==> src/rtl/laser_eval_scheduler.sv <==
// laser_eval_scheduler
//
// Stores a frame of NPTS 4-bit (X,Y) points. It then serves evaluation requests from two
// requesters under round-robin arbitration. Each evaluation sweeps the stored frame one
// point per cycle. It counts the points that lie within RADIUS_SQ (squared distance) of
// either of two candidate centres. A point inside both circles counts once.
//
// Ports
//   CLK, RST               clock; synchronous active-high reset
//   FRAME_CLR              drop the stored frame and restart loading
//   IN_VALID, X, Y         point input, accepted only while loading
//   REQ0/REQ1              evaluation requests, held until GNT
//   R{0,1}_{A,B}{X,Y}      per-requester candidate centres, sampled in the grant cycle
//   GNT                    one-hot grant pulse
//   RES_VALID, RES_ID,     result pulse, owning requester and covered-point count
//   RES_COUNT              (ID/COUNT hold their last values between pulses)
//   LOAD_DONE              pulse in the cycle that stores the last point of a frame
//   BUSY                   high unless idle in READY
module laser_eval_scheduler #(
    parameter int unsigned NPTS      = 40,
    parameter int unsigned RADIUS_SQ = 16
) (
    input  logic       CLK,
    input  logic       RST,
    input  logic       FRAME_CLR,
    input  logic       IN_VALID,
    input  logic [3:0] X,
    input  logic [3:0] Y,
    input  logic       REQ0,
    input  logic       REQ1,
    input  logic [3:0] R0_AX,
    input  logic [3:0] R0_AY,
    input  logic [3:0] R0_BX,
    input  logic [3:0] R0_BY,
    input  logic [3:0] R1_AX,
    input  logic [3:0] R1_AY,
    input  logic [3:0] R1_BX,
    input  logic [3:0] R1_BY,
    output logic [1:0] GNT,
    output logic       RES_VALID,
    output logic       RES_ID,
    output logic [5:0] RES_COUNT,
    output logic       LOAD_DONE,
    output logic       BUSY
);

    localparam int unsigned IW   = $clog2(NPTS);
    localparam logic [5:0]  LAST = 6'(NPTS - 1);

    typedef enum logic [1:0] {StLoad, StReady, StSweep, StResult} state_e;

    state_e     state_q, state_d;
    logic [5:0] wr_idx_q;
    logic [5:0] idx_q;
    logic [5:0] acc_q;
    logic       prio_q;
    logic       owner_q;
    logic       res_id_q;
    logic [5:0] res_count_q;
    logic [3:0] ax_q, ay_q, bx_q, by_q;

    logic [3:0] pt_x_q [NPTS];
    logic [3:0] pt_y_q [NPTS];

    logic       store, start, grant_id, res_valid, load_done;
    logic [1:0] gnt;
    logic [8:0] d2_a, d2_b;
    logic       covered;

    // Squared distance; the 5-bit signed difference is folded to a 4-bit magnitude first
    // so the squares cannot be truncated (max 225 + 225 = 450).
    function automatic logic [8:0] dist_sq(input logic [3:0] cx, input logic [3:0] cy,
                                           input logic [3:0] px, input logic [3:0] py);
        logic [4:0] dx, dy;
        logic [3:0] mx, my;
        dx = {1'b0, cx} - {1'b0, px};
        dy = {1'b0, cy} - {1'b0, py};
        mx = dx[4] ? 4'(~dx + 5'd1) : dx[3:0];
        my = dy[4] ? 4'(~dy + 5'd1) : dy[3:0];
        return ({5'd0, mx} * {5'd0, mx}) + ({5'd0, my} * {5'd0, my});
    endfunction

    always_comb begin
        d2_a    = dist_sq(ax_q, ay_q, pt_x_q[idx_q[IW-1:0]], pt_y_q[idx_q[IW-1:0]]);
        d2_b    = dist_sq(bx_q, by_q, pt_x_q[idx_q[IW-1:0]], pt_y_q[idx_q[IW-1:0]]);
        covered = (32'(d2_a) <= RADIUS_SQ) || (32'(d2_b) <= RADIUS_SQ);
    end

    // Next state and the combinational pulses
    always_comb begin
        state_d   = state_q;
        gnt       = 2'b00;
        grant_id  = 1'b0;
        res_valid = 1'b0;
        load_done = 1'b0;
        store     = 1'b0;
        start     = 1'b0;
        unique case (state_q)
            StLoad: begin
                if (IN_VALID) begin
                    store = 1'b1;
                    if (wr_idx_q == LAST) begin
                        load_done = 1'b1;
                        state_d   = StReady;
                    end
                end
            end
            StReady: begin
                if (REQ0 || REQ1) begin
                    start    = 1'b1;
                    grant_id = (REQ0 && REQ1) ? prio_q : REQ1;
                    gnt      = grant_id ? 2'b10 : 2'b01;
                    state_d  = StSweep;
                end
            end
            StSweep: begin
                if (idx_q == LAST) state_d = StResult;
            end
            StResult: begin
                res_valid = 1'b1;
                state_d   = StReady;
            end
            default: state_d = StLoad;
        endcase
        // Frame clear and reset abort whatever is in flight, including this cycle's pulses
        if (FRAME_CLR || RST) begin
            state_d   = StLoad;
            gnt       = 2'b00;
            res_valid = 1'b0;
            load_done = 1'b0;
            store     = 1'b0;
            start     = 1'b0;
        end
    end

    always_ff @(posedge CLK) begin
        if (RST) begin
            state_q     <= StLoad;
            wr_idx_q    <= '0;
            idx_q       <= '0;
            acc_q       <= '0;
            prio_q      <= 1'b0;
            owner_q     <= 1'b0;
            res_id_q    <= 1'b0;
            res_count_q <= '0;
            ax_q        <= '0;
            ay_q        <= '0;
            bx_q        <= '0;
            by_q        <= '0;
        end else begin
            state_q <= state_d;
            if (FRAME_CLR) begin
                wr_idx_q <= '0;
            end else if (store) begin
                wr_idx_q <= wr_idx_q + 6'd1;
            end
            if (start) begin
                prio_q  <= ~grant_id;
                owner_q <= grant_id;
                idx_q   <= '0;
                acc_q   <= '0;
                ax_q    <= grant_id ? R1_AX : R0_AX;
                ay_q    <= grant_id ? R1_AY : R0_AY;
                bx_q    <= grant_id ? R1_BX : R0_BX;
                by_q    <= grant_id ? R1_BY : R0_BY;
            end else if (state_q == StSweep) begin
                idx_q <= idx_q + 6'd1;
                if (covered) acc_q <= acc_q + 6'd1;
            end
            if (res_valid) begin
                res_id_q    <= owner_q;
                res_count_q <= acc_q;
            end
        end
    end

    // Point buffer carries no reset; every entry is rewritten before a sweep can read it
    always_ff @(posedge CLK) begin
        if (store) begin
            pt_x_q[wr_idx_q[IW-1:0]] <= X;
            pt_y_q[wr_idx_q[IW-1:0]] <= Y;
        end
    end

    // Outputs are forced to reset values for the whole time RST is high
    always_comb begin
        GNT       = gnt;
        RES_VALID = res_valid;
        LOAD_DONE = load_done;
        RES_ID    = RST ? 1'b0 : (res_valid ? owner_q : res_id_q);
        RES_COUNT = RST ? 6'd0 : (res_valid ? acc_q : res_count_q);
        BUSY      = RST || (state_q != StReady);
    end

endmodule
==> config.mk <==
export PLATFORM = ihp-sg13g2
export DESIGN_NAME = laser_eval_scheduler
export DESIGN_NICKNAME = d
export VERILOG_FILES = /design/src/rtl/laser_eval_scheduler.sv
export SDC_FILE = /design/constraint.sdc
export NUM_CORES = 1
export LEC_CHECK = 0
export ABC_AREA = 1
export BUFFER_PORTS_ARGS = -buffer_cell sg13g2_buf_2
export CELL_PAD_IN_SITES_DETAIL_PLACEMENT = 1
export CELL_PAD_IN_SITES_GLOBAL_PLACEMENT = 1
export CORE_ASPECT_RATIO = 1.25
export CORE_MARGIN = 20
export CORE_UTILIZATION = 45
export DETAILED_ROUTE_END_ITERATION = 7
export PLACE_DENSITY = 0.78
export SYNTH_ARGS = -nofsm -noshare
export SYNTH_HDL_FRONTEND = slang
export SYNTH_SLANG_ARGS = --single-unit
==> constraint.sdc <==
create_clock -name CLK -period 7.55 [get_ports CLK]
set_clock_uncertainty 0.2 [all_clocks]
set_input_delay 2.265 -clock CLK [delete_from_list [all_inputs] [get_ports CLK]]
set_output_delay 2.265 -clock CLK [all_outputs]
set_load 0.01 [all_outputs]
* Word-level counts from Yosys, hierarchy flattened
Memories as Yosys holds them, arrays and structs flattened. A register that Yosys moved wholly into a read port is not among the register bits.
Index checks and enable logic that the tools add are counted.
** Storage, ports and cells
- Flip-flop bits (word level) :: 45
- Latch bits :: 0
- RAM bits :: 320
- ROM bits :: 0
- Bits of input ports :: 46
- Output and inout port bits :: 12
- Word-level logic and storage cells :: 101
- Memories kept :: 2
** Operators by class
- Add/sub/neg operators :: 13
- Multipliers :: 4
- Div/mod/pow operators :: 0
- Magnitude comparators :: 2
- Equal/unequal tests :: 10
- Shift operators :: 0
- Muxes and demuxes :: 42
- Bitwise logic cells :: 5
- Reduce and logical (&&, ||, !) cells :: 11
** Memory list
- pt_x_q :: words 40, width 4, read ports 1, clocked after Yosys merged registers in 1, write ports 1, line 62 : logic [3:0] pt_x_q [NPTS];
- pt_y_q :: words 40, width 4, read ports 1, clocked after Yosys merged registers in 1, write ports 1, line 63 : logic [3:0] pt_y_q [NPTS];
** Operators by type and width (count)
- 6-bit two-way mux :: 6
- 4-bit by 4-bit multiplier with 8-bit output :: 4
- 4-bit two-way mux :: 8
- 4-bit by 4-bit subtractor with 5-bit output :: 4
- 1-bit two-way mux :: 19
- 6-bit by 1-bit adder with 6-bit output (second input constant) :: 3
- 8-bit by 8-bit adder with 9-bit output :: 2
- 9-bit by 5-bit <= comparator with 1-bit output (second input constant) :: 2
- 4-bit by 1-bit adder with 4-bit output (second input constant) :: 4
- 2-bit two-way mux :: 8
- 4-bit inverter :: 4
- 6-bit equality test (second input constant) :: 2
- 2-bit != test (second input constant) :: 4
- 2-bit case mux with 4 select lines :: 1
- 2-bit OR reduction :: 3
- 2-bit equality test (second input constant) :: 2
- 1-bit logical OR :: 4
- 4-bit AND reduction :: 1
- 2-bit by 1-bit equality test with 1-bit output (second input constant) :: 1
- 2-bit logical NOT :: 1
- 2-bit by 1-bit != test with 1-bit output (second input constant) :: 1
- 2-bit AND reduction :: 1
- 1-bit logical AND :: 1
- 1-bit inverter :: 1

* Longest topological paths before layout
Gate-level depths: netlist (run 1).
- Depth in word-level cells :: 9
- Gate-level depth with buffers :: 52
- Gate-level depth less buffers :: 47

* Least setup slack after synthesis (run 1)
No wires, ideal clock.
- Kind :: input -> output
- Start point :: input port RST
- End point :: output port LOAD_DONE
- Arrival :: 3.457 ns
- Setup slack :: 1.628 ns
- Stages on the path :: 11
- Cells stage by stage :: buf_1 nor2_1 inv_1 nor2_1 inv_1 nor2b_1 buf_1 nand2_1 buf_1 buf_1 inv_1
** Between the ends
- Cells in the longest elaborated chain, start to end :: 2
** Ends and longest elaborated chain
- from (decl) :: line 24 : input logic RST,
- 1-bit logical OR :: line 126 : if (FRAME_CLR || RST) begin
- 1-bit two-way mux :: line 126
- to (decl) :: line 43 : output logic LOAD_DONE,
No other way between the ends.

* Final worst setup path (run 1)
- Start point :: input port RST
- End point :: output port RES_COUNT[0]
** Between the ends
- Cells in the longest elaborated chain, start to end :: 4
** Ends and longest elaborated chain
- 1-bit logical OR :: line 126
- 1-bit two-way mux :: line 126
- 6-bit two-way mux
- 6-bit two-way mux *
- to (decl) :: line 42 : output logic [5:0] RES_COUNT,
Every way passes the cells marked *; elsewhere a longest branch is shown, timed or not.

==> out/qor.yml, run 1 <==
drt:
  drc: 0
  routed_wl_um: 84700
  wl_per_cell_um: 26.8
  vias: 18500
  drt_iter0_drc: 931
  drtAntennaViolNets: 0
  first_pass_iters: 5
  viasPerCell: 5.86
logic_synthesis:
  seq_area_frac_synth: 0.468
  synth_cell_types: 36
  synth-main-ff-cell: "dfrbpq_1"
  postSynthCellCount: 2660
  synth-seq-cells: 371
  synth_warnings: 1
  syn-cell-area_sq_um: 38900
  syn_area_per_cell_sq_um: 14.6
clock_network:
  cts_made_buffers: 56
  clkTransAtPathRegs_ns: 0.02
  htree_num_levels: 3
  holdBufCountCts: 0
  tritoncts: "done"
  cts_root_buffer: "buf_16"
  cts_sinks: 371
  clk_latency_ns: 0.28
  post-cts-setup-buffers: 0
  cts-resized-gates: 0
  clockBufferDepth: 3
die:
  fp.dieH_um: 369
  taps: 0
  start_util: 0.455
  dieArea_sq_um: 112000
  fp-row-count: 86
  core_area_sq_um: 85400
  io_pins: 58
  die_w_um: 303
cells_and_area:
  drive_gt1_frac: 0.0824
  syn_to_final_growth_pct: 11.3
  final_cells: 3156
  final_util: 0.507
  antenna_cells: 0
  layout.nets: 3202
sta:
  final.period_utilization: 0.825
  slew_headroom: 0.710
  finalSetupTns_ns: 0
  hold_viol: 0
  timing.fmax_mhz: 161
  rsz0062_at_grt: "no"
  setup_viol: 0
  slew_violations: 0
  worstMarginPinSlew_ns: 0.728
  drv_fanout: 0
  min_period_ns: 6.23
critical_path:
  critical_path_peak_fanout: 8
  cpPeakStageDelay_ns: 0.25
  end_kind: "output port"
  startpoint_type: "primary input"
  crit_arrival_ns: 3.76
  r2r_setup_slack_ns: 1.88
  cp_slowest_cell: "nor3_1"
  crit_chain: "buf_2 -> nor2_1 -> inv_1 -> nor3_1 -> buf_1 -> buf_1 -> o21ai_1 -> a21oi_1 -> buf_2"
  cp_data_required_time_ns: 5.09
  crit_type: "primary input to output port"
placed_design:
  io_buffers: 57
  hpwl_um: 66200
  place_inst: 3098
  gp_congestion: 0.539
power:
  powerDensity_nw_per_um2: 184
  ir_drop_mv: 28.9
  cellLeakagePower_nw: 2500
global_route:
  antenna_found_initial: 0
  grt_usage: 0.0977
  grt_start_max_net_pins: 9
  overflow: 0
  grt_pass1_wl_um: 132000
  grt_pass1_vias: 18900
run:
  max_cap_viol_count: 0
min_path:
  hold_path.class: "flop to flop"
outcome:
  run_status: "completed"
Yosys cell counts, types with 17 or more instances:
master	instances	area share
dfrbpq_1	371	0.47
nor2b_1	19	0.0044
o21ai_1	397	0.093
nand3_1	244	0.057
nand3b_1	18	0.0059
nor2_2	17	0.0048
nand2_1	606	0.11
nor3_1	28	0.0065
nand2b_1	83	0.019
buf_1	144	0.027
a22oi_1	20	0.0056
xnor2_1	33	0.012
a21oi_1	136	0.032
nor2_1	111	0.021
inv_1	186	0.026
nand2_2	75	0.021
buf_16	24	0.028
buf_8	30	0.018
through the flow:
step	setup WS, ns	hold slack, ns	area [sq um]	power, mW
2_1_floorplan	1.63	0.0616	41600	5.71
3_3_place_gp	1.50	0.0737	40600	6.05
3_5_place_dp	1.38	0.0787	40600	6.27
4_1_cts	1.33	0.0868	43300	7.98
5_1_grt	1.16	0.0993	43300	8.46
6_report	1.32	0.0841	43300	7.94
per-layer routing:
layer   wire length, um  vias to the layer above  global-route usage
Metal5                0                        -                   0
Metal4             3180                        0             0.00293
Metal3            33500                      394               0.138
Metal2            48000                     8563               0.263
Metal1                -                     9546                   -
final cells by class:
| cell class | instances | area, sq um |
|---|---|---|
| clock buffers | 58 | 2630 |
| fillers | 6091 | 42100 |
| inverters | 203 | 1160 |
| multi-input cells | 1862 | 16400 |
| flip-flops and latches | 371 | 18200 |
| tie cells | 371 | 2690 |
| repair buffers | 291 | 2220 |
cell families (layout without fill, tap and decap cells):
kind of cell / count (synthesis) / in the layout / synth area share
buffers and inverters: 426 / 552 / 0.110
AOI/OAI and AO/OA: 581 / 581 / 0.140
DFF: 371 / 371 / 0.468
other: 1 / 371 / 0.000187
muxes: 3 / 3 / 0.00140
and+or+nand+nor: 1231 / 1231 / 0.263
xor gates and xnor gates: 47 / 47 / 0.0176
registers in the layout, indices dropped and copies added, names as in the netlist, named ones only:
| register | flops |
|---|---|
| res_count_q | 6 |
| wr_idx_q | 6 |
| idx_q | 6 |
| prio_q | 1 |
| ay_q | 4 |
| res_id_q | 1 |
| by_q | 4 |
| ax_q | 4 |
| pt_y_q | 160 |
| pt_x_q | 160 |
| bx_q | 4 |
| acc_q | 6 |
| owner_q | 1 |
| state_q | 2 |
worst max-delay path: cells and delay by family:
family / cells / cell delay (ns)
AO/OA/AOI/OAI: 2 / 0.19
buffers and inverters: 5 / 0.83
AND/OR/NAND/NOR: 2 / 0.46
path summary, 6_finish.rpt:
path,from,endpoint,cells after the start
worst max-delay path,RST,RES_COUNT[0],9
worst min-delay path,acc_q[0],acc_q[0],2
worst max register to register,flop,acc_q[5],41
worst min register to register,acc_q[0],acc_q[0],2
cell usage in the layout, fill, tap and decap left out, types with 12 or more instances in the layout:
master and count:
nand2_1 606, o21ai_1 397, dfrbpq_1 371, tiehi 371
nand3_1 244, buf_1 234, inv_1 186, a21oi_1 136
nor2_1 111, nand2b_1 83, nand2_2 75, buf_16 58
buf_2 57, xnor2_1 33, nor3_1 28, a22oi_1 20
nor2b_1 19, nand3b_1 18, nor2_2 17, a21oi_2 14
xor2_1 14, nand2b_2 12
power by group:
group | total [mW] | internal (mW) | switching [mW]
Combinational | 3.47 | 1.26 | 2.22
Clock | 1.71 | 1.12 | 0.589
Sequential | 2.76 | 2.74 | 0.0195
No activity file was read; power rests on OpenSTA's default activity.
==> run 2: changes to the inputs <==
Settings changed: PLACE_DENSITY 0.78 to 0.82.
Clock period 7.55 ns to 5.5 ns, I/O delays scaled along.
==> run 2 against run 1 <==
Compared with the run above:
- final cell count is 0.35% higher
- worst setup slack lost 0.84 ns
- first-iteration DRC count grew 11%
- utilization rose by 0.10 points
- sequential cell count is the same
- hold slack improved by 0.0019 ns
- clock power increased by 36%
- highest routed layer is now Metal5
==> out/qor.yml, run 2 (same netlist as run 1, synthesis figures left out) <==
cells_and_area:
  layout.nets: 3212  # +0.31%
  drive_gt1_frac: 0.0871  # +0.00477
  layout_commonest_cell: "nand2_1"
  antenna_cells: 0  # unchanged
  final_cells: 3167  # +0.35%
  layout_common_cells: "nand2_1 (606), o21ai_1 (397), dfrbpq_1 (371), tiehi (371), nand3_1 (244)"
  syn_to_final_growth_pct: 11.6
  final_util: 0.508  # +0.00104
  fillers: 6141  # +0.82%
critical_path:
  cp_slowest_cell: "dfrbpq_1"
  cpMostUsedCell: "nand2_2"
  cpPeakStageDelay_ns: 0.27  # +0.02 ns
  critical_path_peak_fanout: 8  # unchanged
  crit_arrival_ns: 4.98  # +1.22 ns
  cp_data_required_time_ns: 5.46  # +0.37 ns
  startpoint_type: "flop"
  crit_type: "flop to flop"
  end_kind: "flop"
drt:
  routedLengthmetal2_um: 48800  # +1.6%
  routed_wl_um: 85900  # +1.4%
  first_pass_iters: 5  # unchanged
  drtAntennaViolNets: 0  # unchanged
  drt_iter0_drc: 1032  # +11%
  wl_per_cell_um: 27.1  # +1.1%
  viasPerCell: 5.96  # +1.7%
  vias: 18900  # +2.1%
  drc: 0  # unchanged
  wl_metal3_um: 33800  # +0.71%
  metal4_length_um: 3360  # +5.5%
run:
  max_cap_viol_count: 0  # unchanged
outcome:
  run_status: "completed"
global_route:
  grt_pass1_vias: 19100  # +0.78%
  grt_start_max_net_pins: 9  # unchanged
  grt_usage: 0.0988  # +0.00114
  antenna_found_initial: 0  # unchanged
  overflow: 0  # unchanged
  grt_pass1_wl_um: 133000  # +1.4%
min_path:
  hold_path.class: "flop to flop"
clock_network:
  cts_made_buffers: 56  # unchanged
  holdBufCountCts: 0  # unchanged
  tritoncts: "done"
  cts_sinks: 371  # unchanged
  clk_latency_ns: 0.28  # about the same
  cts_root_buffer: "buf_16"
  htree_num_levels: 3  # unchanged
  clockBufferDepth: 3  # unchanged
  clkTransAtPathRegs_ns: 0.02  # about the same
placed_design:
  io_buffers: 57  # unchanged
  hpwl_um: 67700  # +2.3%
  place_inst: 3102  # +0.13%
  gp_congestion: 0.535  # -0.71%
die:
  io_pins: 58  # unchanged
  dieArea_sq_um: 112000  # unchanged
  fp.dieH_um: 369  # unchanged
  start_util: 0.455  # unchanged
  core_area_sq_um: 85400  # unchanged
  die_w_um: 303  # unchanged
  fp-row-count: 86  # unchanged
  taps: 0  # unchanged
power:
  cellLeakagePower_nw: 2480  # -0.54%
  ir_drop_mv: 15.7  # -45%
  power.share.clock: 0.213  # -0.002
  switching_share: 0.357  # +0.00138
  powerDensity_nw_per_um2: 252  # +37%
  seq_power_share: 0.347  # about the same
  comb_power_share: 0.440  # +0.003
  p_switching_mw: 3.90  # +38%
  intPower_mw: 7.03  # +37%
sta:
  final.period_utilization: 0.912
  worstMarginPinSlew_ns: 0.807  # +0.0787 ns
  hold_ws_ns: 0.0860  # +0.00192 ns
  drv_fanout: 0  # unchanged
  min_period_ns: 5.01
  rsz0062_at_grt: "no"
  slew_violations: 0  # unchanged
  setup_viol: 0  # unchanged
  finalSetupTns_ns: 0  # unchanged
  timing.fmax_mhz: 199
  hold_viol: 0  # unchanged
  slew_headroom: 0.678  # -0.0314
-- run 2: what timing repair did --
item	CTS	global route
resized for setup	0	2
setup buffers	0	6
endpoints found under the setup margin	0	4
-- run 2: routing by layer --
| layer | share of wire | up-vias | GRT usage |
|---|---|---|---|
| Metal5 | 0.00043 | - | 0 |
| Metal4 | 0.039 | 6 | 0.00289 |
| Metal3 | 0.39 | 459 | 0.139 |
| Metal2 | 0.57 | 8855 | 0.267 |
| Metal1 | - | 9570 | - |
-- run 2: path summary, 6_finish.rpt --
check / start / cells past startpoint / slack [ns] / end
setup / recovery: flop / 41 / 0.49 / acc_q[1]
setup reg to reg: flop / 41 / 0.49 / acc_q[1]
hold / removal: pt_y_q[27][2] / 2 / 0.09 / pt_y_q[27][2]
hold reg to reg: pt_y_q[27][2] / 2 / 0.09 / pt_y_q[27][2]
-- run 2: power groups by stage --
stage / Combinational, mW / Sequential (mW) / Clock (mW)
2_1_floorplan: 4.03 / 3.81 / 0
3_3_place_gp: 4.51 / 3.82 / 0
3_5_place_dp: 4.80 / 3.82 / 0
4_1_cts: 4.81 / 3.79 / 2.34
5_1_grt: 5.41 / 3.80 / 2.43
6_report: 4.81 / 3.79 / 2.32
-- run 2: final cells by class --
class                           instances  area (sq um)  share of cell area
Clock inverter                          2          16.3            0.000377
Clock buffer                           57          2590              0.0596
Inverter                              203          1160              0.0269
Multi-Input combinational cell       1862         16400               0.378
Tie cell                              371          2690              0.0621
Sequential cell                       371         18200               0.419
Timing Repair Buffer                  301          2330              0.0538
-- run 2: per-stage QoR --
stage          instance area (sq um)  setup WS [ns]  power, mW
2_1_floorplan                  41600          0.808       7.84
3_3_place_gp                   40700          0.678       8.33
3_5_place_dp                   40700          0.530       8.62
4_1_cts                        43300          0.507       10.9
5_1_grt                        43400         0.0261       11.6
6_report                       43400          0.485       10.9
-- run 2: worst max-delay path, delay by kind of cell (launching register included) --
family | cells | cell delay, ns
AO/OA/AOI/OAI | 1 | 0.12
AND/OR/NAND/NOR | 34 | 3.22
XOR/XNOR | 2 | 0.44
buffers and inverters | 4 | 0.62
flip-flops | 1 | 0.27
